`config.mk`:
```
export PLATFORM = ihp-sg13g2
export DESIGN_NAME = uart_tx_arbiter
export DESIGN_NICKNAME = d
export VERILOG_FILES = /design/src/rtl/uart_arb_pkg.sv /design/src/rtl/uart_tx_arbiter_rr_select.sv /design/src/rtl/uart_tx_arbiter.sv
export SDC_FILE = /design/constraint.sdc
export NUM_CORES = 1
export LEC_CHECK = 0
export BUFFER_PORTS_ARGS = -buffer_cell sg13g2_buf_2
export CAP_MARGIN = 25
export CORE_ASPECT_RATIO = 0.8
export CORE_MARGIN = 20
export CORE_UTILIZATION = 40
export CTS_BUF_LIST = sg13g2_buf_16
export CTS_CLUSTER_SIZE = 4
export DETAILED_ROUTE_END_ITERATION = 10
export GPL_TIMING_DRIVEN = 0
export PLACE_DENSITY = 0.7
export SYNTH_ARGS = -nofsm -noshare
export SYNTH_HDL_FRONTEND = slang
export SYNTH_SLANG_ARGS = --single-unit
export TNS_END_PERCENT = 1
```
`constraint.sdc`:
```
create_clock -name clk -period 1.1 [get_ports clk]
set_input_delay 0.165 -clock clk [delete_from_list [all_inputs] [get_ports clk]]
set_output_delay 0.165 -clock clk [all_outputs]
set_load 0.02 [all_outputs]
```
`src/rtl/uart_arb_pkg.sv`:
```
// Shared state encoding and constants for the UART transmit arbiter.
package uart_arb_pkg;

    typedef enum logic [1:0] {
        ST_IDLE      = 2'd0,
        ST_START     = 2'd1,
        ST_WAIT_BUSY = 2'd2,
        ST_WAIT_DONE = 2'd3
    } arb_state_e;

    localparam int unsigned BUSY_TIMEOUT_DEF = 16;
    localparam int unsigned BYTE_CNT_W       = 16;

    // Next requester index after idx, wrapping at n.
    function automatic int unsigned wrap_inc(input int unsigned idx, input int unsigned n);
        return (idx + 1 >= n) ? 0 : idx + 1;
    endfunction

endpackage

```
`src/rtl/uart_tx_arbiter_rr_select.sv`:
```
// Combinational requester picker: searches upward from ptr, wrapping, and
// returns the first asserted valid as a one-hot grant plus its index.
module rr_select #(
    parameter int unsigned NUM_REQ = 2,
    parameter int unsigned IDX_W   = $clog2(NUM_REQ)
) (
    input  logic [NUM_REQ-1:0] valid,
    input  logic [IDX_W-1:0]   ptr,
    output logic [NUM_REQ-1:0] grant,
    output logic [IDX_W-1:0]   idx,
    output logic               any
);

    always_comb begin
        int unsigned cand;
        cand  = 0;
        grant = '0;
        idx   = '0;
        any   = 1'b0;
        for (int unsigned k = 0; k < NUM_REQ; k++) begin
            cand = (32'(ptr) + k) % NUM_REQ;
            if (!any && valid[cand[IDX_W-1:0]]) begin
                any                     = 1'b1;
                grant[cand[IDX_W-1:0]]  = 1'b1;
                idx                     = cand[IDX_W-1:0];
            end
        end
    end

endmodule

```
`src/rtl/uart_tx_arbiter.sv`:
```
// Shares one UART transmitter between NUM_REQ byte sources over valid/ready.
// Define UART_ARB_FIXED_PRIO_EN for lowest-index-wins instead of round-robin.
module uart_tx_arbiter
    import uart_arb_pkg::*;
#(
    parameter int unsigned NUM_REQ      = 2,
    parameter int unsigned DATA_W       = 8,
    parameter int unsigned BUSY_TIMEOUT = BUSY_TIMEOUT_DEF
) (
    input  logic                        clk,
    input  logic                        rst_n,
    input  logic [NUM_REQ-1:0]          req_valid,
    input  logic [NUM_REQ*DATA_W-1:0]   req_data,
    output logic [NUM_REQ-1:0]          req_ready,
    output logic [DATA_W-1:0]           tx_data,
    output logic                        tx_start,
    input  logic                        tx_busy,
    output logic [$clog2(NUM_REQ)-1:0]  grant_id,
    output logic                        arb_busy,
    output logic [BYTE_CNT_W-1:0]       byte_count
);

    localparam int unsigned IDX_W = $clog2(NUM_REQ);
    localparam int unsigned TO_W  = $clog2(BUSY_TIMEOUT) + 1;

    arb_state_e              state_q, state_d;
    logic [DATA_W-1:0]       tx_data_q, tx_data_d;
    logic [IDX_W-1:0]        grant_id_q, grant_id_d;
    logic [BYTE_CNT_W-1:0]   byte_count_q, byte_count_d;
    logic [TO_W-1:0]         to_cnt_q, to_cnt_d;

    logic [IDX_W-1:0]        rr_ptr;
    logic [NUM_REQ-1:0]      sel_grant;
    logic [IDX_W-1:0]        sel_idx;
    logic                    sel_any;
    logic                    accept;

    rr_select #(
        .NUM_REQ (NUM_REQ),
        .IDX_W   (IDX_W)
    ) u_rr_select (
        .valid (req_valid),
        .ptr   (rr_ptr),
        .grant (sel_grant),
        .idx   (sel_idx),
        .any   (sel_any)
    );

    assign accept = rst_n && (state_q == ST_IDLE) && sel_any;

`ifdef UART_ARB_FIXED_PRIO_EN
    // A search that always starts at zero is plain lowest-index priority.
    assign rr_ptr = '0;
`else
    logic [IDX_W-1:0] rr_ptr_q, rr_ptr_d;

    assign rr_ptr = rr_ptr_q;

    always_comb begin
        rr_ptr_d = rr_ptr_q;
        if (accept) begin
            rr_ptr_d = IDX_W'(wrap_inc(32'(sel_idx), NUM_REQ));
        end
    end

    always_ff @(posedge clk) begin
        if (!rst_n) begin
            rr_ptr_q <= '0;
        end else begin
            rr_ptr_q <= rr_ptr_d;
        end
    end
`endif

    always_comb begin
        state_d      = state_q;
        tx_data_d    = tx_data_q;
        grant_id_d   = grant_id_q;
        byte_count_d = byte_count_q;
        to_cnt_d     = to_cnt_q;
        req_ready    = '0;
        tx_start     = 1'b0;

        unique case (state_q)
            ST_IDLE: begin
                if (accept) begin
                    req_ready  = sel_grant;
                    tx_data_d  = req_data[sel_idx*DATA_W +: DATA_W];
                    grant_id_d = sel_idx;
                    state_d    = ST_START;
                end
            end
            ST_START: begin
                tx_start     = 1'b1;
                byte_count_d = byte_count_q + BYTE_CNT_W'(1);
                to_cnt_d     = '0;
                state_d      = ST_WAIT_BUSY;
            end
            ST_WAIT_BUSY: begin
                // Give up after BUSY_TIMEOUT cycles if the UART never reports busy.
                if (tx_busy) begin
                    state_d = ST_WAIT_DONE;
                end else if (to_cnt_q == TO_W'(BUSY_TIMEOUT - 1)) begin
                    state_d = ST_IDLE;
                end else begin
                    to_cnt_d = to_cnt_q + TO_W'(1);
                end
            end
            ST_WAIT_DONE: begin
                if (!tx_busy) begin
                    state_d = ST_IDLE;
                end
            end
            default: begin
                state_d = ST_IDLE;
            end
        endcase
    end

    always_ff @(posedge clk) begin
        if (!rst_n) begin
            state_q      <= ST_IDLE;
            tx_data_q    <= '0;
            grant_id_q   <= '0;
            byte_count_q <= '0;
            to_cnt_q     <= '0;
        end else begin
            state_q      <= state_d;
            tx_data_q    <= tx_data_d;
            grant_id_q   <= grant_id_d;
            byte_count_q <= byte_count_d;
            to_cnt_q     <= to_cnt_d;
        end
    end

    assign tx_data    = tx_data_q;
    assign grant_id   = grant_id_q;
    assign byte_count = byte_count_q;
    assign arb_busy   = (state_q != ST_IDLE);

endmodule

```
==> run metrics, run 1 <==
final setup TNS 0 ps; Synth Flop Type dfrbpq_1; initial antenna violation count 0; status finished clean; final WL 6883 µm; DIE WIDTH 140.1 µm; worst rel slew slack 89.09%; fmax 0.9167 GHz; Seq/Total Area, Yosys 50.42%; Clock Sink Count 33; Leakage 208.5 nW; Clock Skews 2.349 ps; WL/cell 22.06 µm; Tap Cells 0; maximum clock insertion buffer count 2; Final nets 328; Initial Util 42.48%; worst-path maximum fanout 8; overall die area 0.01682 mm²; pins over their fanout limit 0; drt first pass iters 4; Critical Path RT 940 ps; Final Util 61.35%; H-tree depth 3; gr usage total 5.745%; number of hold buffers added after CTS 0; pwr/cell area 790.1 mW/mm²; First DRT Iteration DRCs 51; first-pass GRT wire length 10430 µm; critical path endpoint category output port; critical path data arrival time 930 ps; CTS clk-pin slew, worst paths 20 ps; crit path cell chain nand2b_2 -> buf_8 -> buf_8 -> buf_8 -> and4_1 -> buf_8; Distinct cells, synth 29; I/O pin count 50; CP max stage cell dfrbpq_2; Worst Setup Start Kind flip-flop; peak supply drop 0.006484 V; CP dominant cell by count buf_8; GP Congestion 0.4927; number of global-route vias before repair 1663; Synth Cell Area 0.003206 mm²; synthesized area per cell 15.95 µm²; remaining global-route overflow 0; worst hold path class input pin to flip-flop; Residual DRC 0; Final Setup Violations 0; via count 1632; DP Wirelength 5077 µm; diodes inserted 0; period utilization 99.17%; YS warnings 1; CTS tree done; Post-Syn Instances 201; largest net degree at the start of global routing 9; Final Hold Fails 0; CORE AREA 0.007548 mm²; Crit Path Category flip-flop to output port; RSZ-0062 raised after global routing true; FF+latch count, synth 33; share of cells above drive strength 1 29.17%; Worst-Skew Late Latency 160 ps; Root Driver buf_16; Max-Cap Viols 0; largest stage delay on the critical path 180 ps; row cnt 20; port buffer count 49; Area Overhead vs Synth 44.43%; slew at the pin closest to its max-slew limit 273.6 ps; max-slew violation count 0; final setup margin 9.178 ps; post-DR vias/cell 5.231; pre-CTS worst setup slack -217.6 ps; Fin Hold WS 209.1 ps; cts bufs inserted 9; Post-DRT Antenna Nets 0; die span in y 120.1 µm; Final min period 1091 ps
-- cells in the final DEF, fill, tap and decap left out --
| cell type | instances |
|---|---|
| xor2_1 | 3 |
| nand2b_2 | 2 |
| xnor2_1 | 7 |
| buf_1 | 12 |
| nor3_2 | 3 |
| nor4_2 | 3 |
| tiehi | 33 |
| nor2b_1 | 3 |
| buf_8 | 5 |
| or3_1 | 5 |
| nand2_2 | 1 |
| nand2_1 | 9 |
| mux2_1 | 2 |
| or2_1 | 1 |
| a21oi_1 | 16 |
| buf_2 | 51 |
| nand4_1 | 4 |
| nor3_1 | 17 |
| o21ai_1 | 9 |
| inv_1 | 21 |
| nand3_1 | 6 |
| and4_1 | 3 |
| buf_4 | 5 |
| nand2b_1 | 2 |
| a21oi_2 | 2 |
| nor2_2 | 1 |
| buf_16 | 9 |
| and2_1 | 4 |
| and3_1 | 11 |
| inv_2 | 1 |
| nor2_1 | 23 |
| nor4_1 | 1 |
| nand3b_1 | 2 |
| a221oi_1 | 1 |
| or4_1 | 1 |
| dfrbpq_2 | 8 |
| dfrbpq_1 | 25 |
-- final cells by class --
cell class	instances	area [µm²]
Sequential cell	33	1631
Inverter	15	83.46
Multi-Input combinational cell	142	1490
Clock inverter	7	38.10
Clock buffer	9	408.2
Timing Repair Buffer	65	656.8
Fill cell	421	2918
Buffer	8	83.46
Tie cell	33	239.5
-- repair_timing --
| item | CTS | global route |
|---|---|---|
| gates resized for setup | 21 | 20 |
| endpoints found under the setup margin | 23 | 21 |
| pin swaps | 2 | 3 |
| setup buffers | 4 | 2 |
-- synth_stat cells, types with 2 or more instances --
library cell | count | area share (%)
xnor2_1 | 7 | 3.2
nor2b_1 | 3 | 0.85
nand2b_1 | 3 | 0.85
and4_1 | 3 | 1.4
inv_1 | 15 | 2.5
xor2_1 | 3 | 1.4
nor2_1 | 24 | 5.4
a21oi_1 | 18 | 5.1
mux2_1 | 2 | 1.1
nand2_1 | 10 | 2.3
nor4_1 | 4 | 1.4
nor3_1 | 19 | 5.4
dfrbpq_1 | 33 | 50
o21ai_1 | 9 | 2.5
nand4_1 | 4 | 1.4
nand3b_1 | 2 | 0.79
nand3_1 | 6 | 1.7
and2_1 | 4 | 1.1
or3_1 | 5 | 2.0
and3_1 | 11 | 4.4
buf_1 | 8 | 1.8
-- through the flow --
| step | instances | total power [mW] | area, µm² |
|---|---|---|---|
| floorplan | 233 | 1.869 | 3438 |
| global placement | 282 | 1.964 | 3883 |
| detailed placement | 292 | 1.979 | 3955 |
| CTS | 311 | 3.669 | 4520 |
| global route | 312 | 3.776 | 4630 |
| finish | 312 | 3.658 | 4630 |
-- path summary, 6_finish.rpt --
kind | to | depth (start not counted) | slack, ps | start
worst min-delay path | state_q[0] | 3 | 210 | tx_busy
worst max register to register | byte_count[12] | 6 | 30 | byte_count[5]
worst min register to register | to_cnt_q[4] | 1 | 300 | to_cnt_q[4]
worst max-delay path | req_ready[1] | 6 | 9 | rr_ptr
-- per-layer routing --
layer | global-route usage, % | routed length (µm)
Metal2 | 14.26 | 3897
Metal3 | 9.370 | 2946
Metal4 | 0 | 39
Metal5 | 0 | 0
-- critical path, delay by kind of cell, from the launching register on --
family	cells	cell delay [ps]
buf+inv	4	320
flops	1	180
simple gates	2	270
-- flip-flops by register name, summed over array words and instances (netlist names) --
signal and cells:
state_q 2, rr_ptr 1, to_cnt_q 5, grant_id 1, tx_data 8, byte_count 16
-- report_power, final --
group / internal, mW / total, mW / switching, mW
Clock: 1.20 / 1.64 / 0.437
Combinational: 0.136 / 0.303 / 0.168
Sequential: 1.69 / 1.71 / 0.0220
-- cell families (layout without fill, tap and decap cells) --
logic type / count (synthesis) / count (layout) / share of synthesized area, %
simple gates: 102 / 102 / 30.50
flops: 33 / 33 / 50.42
compound gates: 28 / 28 / 8.093
buf+inv: 25 / 104 / 5.093
xor+xnor: 10 / 10 / 4.527
mux: 2 / 2 / 1.132
other cells: 1 / 33 / 0.2264
Note: power is estimated with default switching activity, not from simulation.
==> run 2: changes to the inputs <==
--- a/config.mk
+++ b/config.mk
@@ -9,12 +9,13 @@
 export CAP_MARGIN = 25
 export CORE_ASPECT_RATIO = 0.8
 export CORE_MARGIN = 20
-export CORE_UTILIZATION = 40
+export CORE_UTILIZATION = 41
 export CTS_BUF_LIST = sg13g2_buf_16
 export CTS_CLUSTER_SIZE = 4
 export DETAILED_ROUTE_END_ITERATION = 10
 export GPL_TIMING_DRIVEN = 0
-export PLACE_DENSITY = 0.7
+export PLACE_DENSITY = 0.71
+export SETUP_SLACK_MARGIN = 0.15
 export SYNTH_ARGS = -nofsm -noshare
 export SYNTH_HDL_FRONTEND = slang
 export SYNTH_SLANG_ARGS = --single-unit
==> run metrics, run 2 (synthesized netlist as in run 1, its figures left out) <==
Clock Skews 2.823 ps; Critical Path RT 940 ps; post-DR vias/cell 5.186; R2R cell count 6; Initial Util 43.10%; port buffer count 49; hold path cells 3; DIE WIDTH 138.9 µm; R2R setup slack 40 ps; Metal3 routed WL 2581 µm; status finished, violations left; fmax 0.9016 GHz; overall die area 0.01654 mm²; Area Overhead vs Synth 47.88%; pins over their fanout limit 0; number of hold buffers added after CTS 0; row cnt 20; Crit Path Category flip-flop to output port; GP Congestion 0.4805; Final Hold Fails 0; max FFs per register 16; worst hold path class input pin to flip-flop; die span in y 119.1 µm; final WL 7036 µm; maximum clock insertion buffer count 2; commonest non-fill, non-tap cells in the layout 53 x buf_2, 33 x tiehi, 23 x nor2_1; Max-Cap Viols 0; Final nets 333; beginning of the worst hold path tx_busy; Hold Path End state_q[0]; Finished Layout Cells 317; diodes inserted 0; critical path data arrival time 940 ps; worst reg2reg endpoint byte_count[10]; Clock Sink Count 33; initial antenna violation count 0; critical path endpoint category output port; DP Wirelength 5065 µm; Tap Cells 0; worst-path maximum fanout 2; CTS tree done; first-pass GRT wire length 10870 µm; largest stage delay on the critical path 180 ps; Pwr Total 3.696 mW; via count 1644; drt first pass iters 4; Final Setup Violations 1; H-tree depth 3; Leakage 204.9 nW; slew at the pin closest to its max-slew limit 369.2 ps; crit path cell chain nand2b_1 -> buf_2 -> buf_8 -> buf_16 -> buf_16 -> and4_1 -> buf_8; I/O pin count 50; largest net degree at the start of global routing 9; First DRT Iteration DRCs 41; period utilization 100.8%; CTS clk-pin slew, worst paths 20 ps; Final min period 1109 ps; Metal4 WL 129 µm; commonest non-fill, non-tap cell in the layout buf_2; pwr/cell area 779.7 mW/mm²; Root Driver buf_16; Residual DRC 0; WL/cell 22.20 µm; remaining global-route overflow 0; cts bufs inserted 9; max-slew violation count 0; Post-DRT Antenna Nets 0; worst rel slew slack 85.28%; Worst R2R Start state_q[1]; final setup margin -9.141 ps; number of global-route vias before repair 1629; share of cells above drive strength 1 30.60%; CORE AREA 0.007439 mm²; Worst Setup Start Kind flip-flop; CP max stage cell dfrbpq_2; gr usage total 6.100%; peak supply drop 0.007961 V; Placed Cells 292; Metal2 Wirelength 4325 µm; RSZ-0062 raised after global routing true; failing checks setup timing; Worst-Skew Late Latency 160 ps
## run 2: changes by cell type in the layout (fill, tap and decap cells not counted), moves of 2 or more
cell | previous run | this run
a21oi_1 | 16 | 18
a21oi_2 | 2 | 0
buf_16 | 9 | 11
buf_2 | 51 | 53
dfrbpq_1 | 25 | 21
dfrbpq_2 | 8 | 12
nor3_1 | 17 | 15
nor3_2 | 3 | 5
nor4_1 | 1 | 3
nor4_2 | 3 | 1
## run 2: critical path: cells and delay by family, from the launching register on
family / cells / cell delay, ps
AND/OR/NAND/NOR: 2 / 240
buffers and inverters: 5 / 360
flip-flops: 1 / 180
## run 2: cell type report
class / count / area, µm²
Fill cell: 372 / 2698
Sequential cell: 33 / 1638
Multi-Input combinational cell: 142 / 1466
Timing Repair Buffer: 68 / 738.5
Clock buffer: 9 / 408.2
Tie cell: 33 / 239.5
Buffer: 10 / 125.2
Inverter: 15 / 87.09
Clock inverter: 7 / 38.10
## run 2: what timing repair did
action                                  in CTS  in global routing
pin swaps                                    4                  8
setup buffers                                8                  1
resized for setup                           20                 19
endpoints found under the setup margin      31                 34
## run 2: worst max path at each step
stage,start,to,slack [ps],cells after the start
3_5_place_dp,rst_n,byte_count[6],-210,8
3_3_place_gp,req_valid[0],req_ready[1],-8,6
4_1_cts,rr_ptr,req_ready[1],2,7
5_1_grt,rr_ptr,req_ready[1],-70,7
2_1_floorplan,byte_count[7],byte_count[14],90,5
6_report,rr_ptr,req_ready[1],-9,7
## run 2: power by group
group	internal, mW	switching, mW
Clock	1.20	0.435
Combinational	0.164	0.178
Sequential	1.69	0.0220
Total	3.06	0.635
## run 2: through the flow
step	TNS, ps	utilization, %	hold WS, ps	setup slack (ps)	instance area [µm²]
floorplan	0	-	252.4	90.69	3460
global route	-134.8	63.73	215.4	-69.65	4741
finish	-9.141	63.73	202.6	-9.141	4741
global placement	-8.392	52.49	289.6	-8.392	3905
CTS	0	62.17	190.3	1.556	4625
detailed placement	-2506	53.46	290.8	-210.0	3977
## run 2: per-layer routing
layer   vias up  track usage, %  part of all wire [%]
Metal1      911               -                     -
Metal2      709           17.32                    61
Metal3       24           8.340                    37
Metal4        0               0                   1.8
Metal5        -               0                     0
==> run 3: changes to the inputs <==
--- a/config.mk
+++ b/config.mk
@@ -9,12 +9,12 @@
 export CAP_MARGIN = 25
 export CORE_ASPECT_RATIO = 0.8
 export CORE_MARGIN = 20
-export CORE_UTILIZATION = 41
+export CORE_UTILIZATION = 45
 export CTS_BUF_LIST = sg13g2_buf_16
 export CTS_CLUSTER_SIZE = 4
 export DETAILED_ROUTE_END_ITERATION = 10
 export GPL_TIMING_DRIVEN = 0
-export PLACE_DENSITY = 0.71
+export PLACE_DENSITY = 0.77
 export SETUP_SLACK_MARGIN = 0.15
 export SYNTH_ARGS = -nofsm -noshare
 export SYNTH_HDL_FRONTEND = slang
==> run metrics, run 3 (synthesized netlist as in run 1, its figures left out) <==
status finished, violations left; failing checks setup timing; Clock Sink Count 33; share of cells above drive strength 1 33.75%; Worst Setup Start Kind flip-flop; overall die area 0.01552 mm²; final setup margin -1.655 ps; gr usage total 7.186%; area of the multi-input gates 0.001508 mm²; Seq pwr share 45.1%; period utilization 100.2%; DP Wirelength 4982 µm; Root Driver buf_16; Int Power 3.122 mW; FF/Latch Area 0.001637 mm²; I/O pin count 50; max-slew violation count 0; worst rel slew slack 89.35%; cts bufs inserted 9; critical path endpoint category flip-flop; Final nets 336; die span in y 115.5 µm; Metal4 WL 873 µm; Finished Cell Area 0.005115 mm²; maximum clock insertion buffer count 2; CTS clk-pin slew, worst paths 20 ps; Post-DRT Antenna Nets 0; Sw Share 18.05%; First DRT Iteration DRCs 105; drt first pass iters 4; Leakage 155.6 nW; DIE WIDTH 134.4 µm; Area Overhead vs Synth 59.54%; GP Congestion 0.4873; post-DR vias/cell 5.969; remaining global-route overflow 0; Final min period 1102 ps; Critical Path RT 1130 ps; row cnt 19; Residual DRC 0; DP Area 0.003977 mm²; NetSw 0.6877 mW; pins over their fanout limit 0; Max-Cap Viols 0; peak supply drop 0.01769 V; commonest non-fill, non-tap cell in the layout buf_2; Logic pwr share 11.4%; pwr/cell area 744.9 mW/mm²; max FFs per register 16; Final Hold Fails 0; Initial Util 47.45%; Tap Cells 0; Clock Skews 5.632 ps; worst-path maximum fanout 5; RSZ-0062 raised after global routing true; Placed Cells 292; Final Setup Violations 2; Metal3 routed WL 3082 µm; diodes inserted 0; Worst-Skew Late Latency 160 ps; fmax 0.9077 GHz; CTS tree done; initial antenna violation count 0; Layout fillers 259; clock share of power 43.5%; number of hold buffers added after CTS 0; final WL 9079 µm; slew at the pin closest to its max-slew limit 266.9 ps; commonest non-fill, non-tap cells in the layout 49 x buf_2, 33 x tiehi, 22 x nor2_1, 22 x dfrbpq_1, 20 x inv_1; first-pass GRT wire length 12100 µm; WL/cell 28.37 µm; worst hold path class input pin to flip-flop; final setup TNS -2.681 ps; Pwr Total 3.810 mW; Crit Path Category flip-flop to flip-flop; number of global-route vias before repair 1760; Metal2 Wirelength 5122 µm; port buffer count 49; largest net degree at the start of global routing 9; Finished Layout Cells 320; Final Util 75.70%; H-tree depth 3; critical path data arrival time 1140 ps; CORE AREA 0.006757 mm²; via count 1910
-- run 3: cell types whose count changed in the layout (fill, tap and decap cells not counted), moves of 2 or more --
cell	previous run	this run
a21oi_1	18	15
buf_2	53	49
buf_8	5	9
a21oi_2	0	3
buf_4	6	3
nor4_2	1	3
nor4_1	3	1
buf_16	11	18
-- run 3: routing by layer --
metal	GRT usage, %	share of wire, %	up-vias
Metal2	20.77	56	869
Metal3	8.946	34	126
Metal5	0	0	-
Metal4	0.4142	9.6	0
Metal1	-	-	915
-- run 3: final timing paths --
check | startpoint | to | slack (ps) | cells after the start
hold / removal | tx_busy | state_q[0] | 210 | 3
hold reg to reg | grant_id | grant_id | 300 | 2
setup reg to reg | state_q[1] | byte_count[14] | -2 | 5
setup / recovery | state_q[1] | byte_count[14] | -2 | 5
-- run 3: what timing repair did --
item,in CTS,in global routing
setup endpoints to repair,32,33
pin swaps,14,24
setup buffers,8,4
resized for setup,47,26
-- run 3: power groups by stage --
| stage | sequential (mW) | combinational, mW | clock, mW |
|---|---|---|---|
| after floorplan | 1.74 | 0.133 | 0 |
| after global placement | 1.72 | 0.244 | 0 |
| after detailed placement | 1.72 | 0.255 | 0 |
| after CTS | 1.71 | 0.352 | 1.66 |
| after global routing | 1.72 | 0.462 | 1.72 |
| final | 1.72 | 0.434 | 1.66 |
-- run 3: metrics by stage --
stage / hold slack [ps] / worst slack [ps]
2_1_floorplan: 252.4 / 90.69
3_3_place_gp: 289.6 / -42.19
3_5_place_dp: 288.3 / -204.9
4_1_cts: 190.0 / -4.178
5_1_grt: 211.9 / -40.04
6_report: 207.1 / -1.655
-- run 3: worst max-delay path, cell delays in order, from the launching register on --
cell and delay, ps:
dfrbpq_2 200, nand2b_2 150, or4_1 240, buf_8 100, nor3_2 90, mux2_1 200
-- run 3: area by class of cell --
type	count	share of cell area, %
inverter	15	1.880
clock inverter	7	0.7449
tie	33	4.683
multi-input combinational	142	29.48
timing repair buffer	71	19.01
sequential	33	32.00
clock buffer	9	7.982
buffer	10	4.221
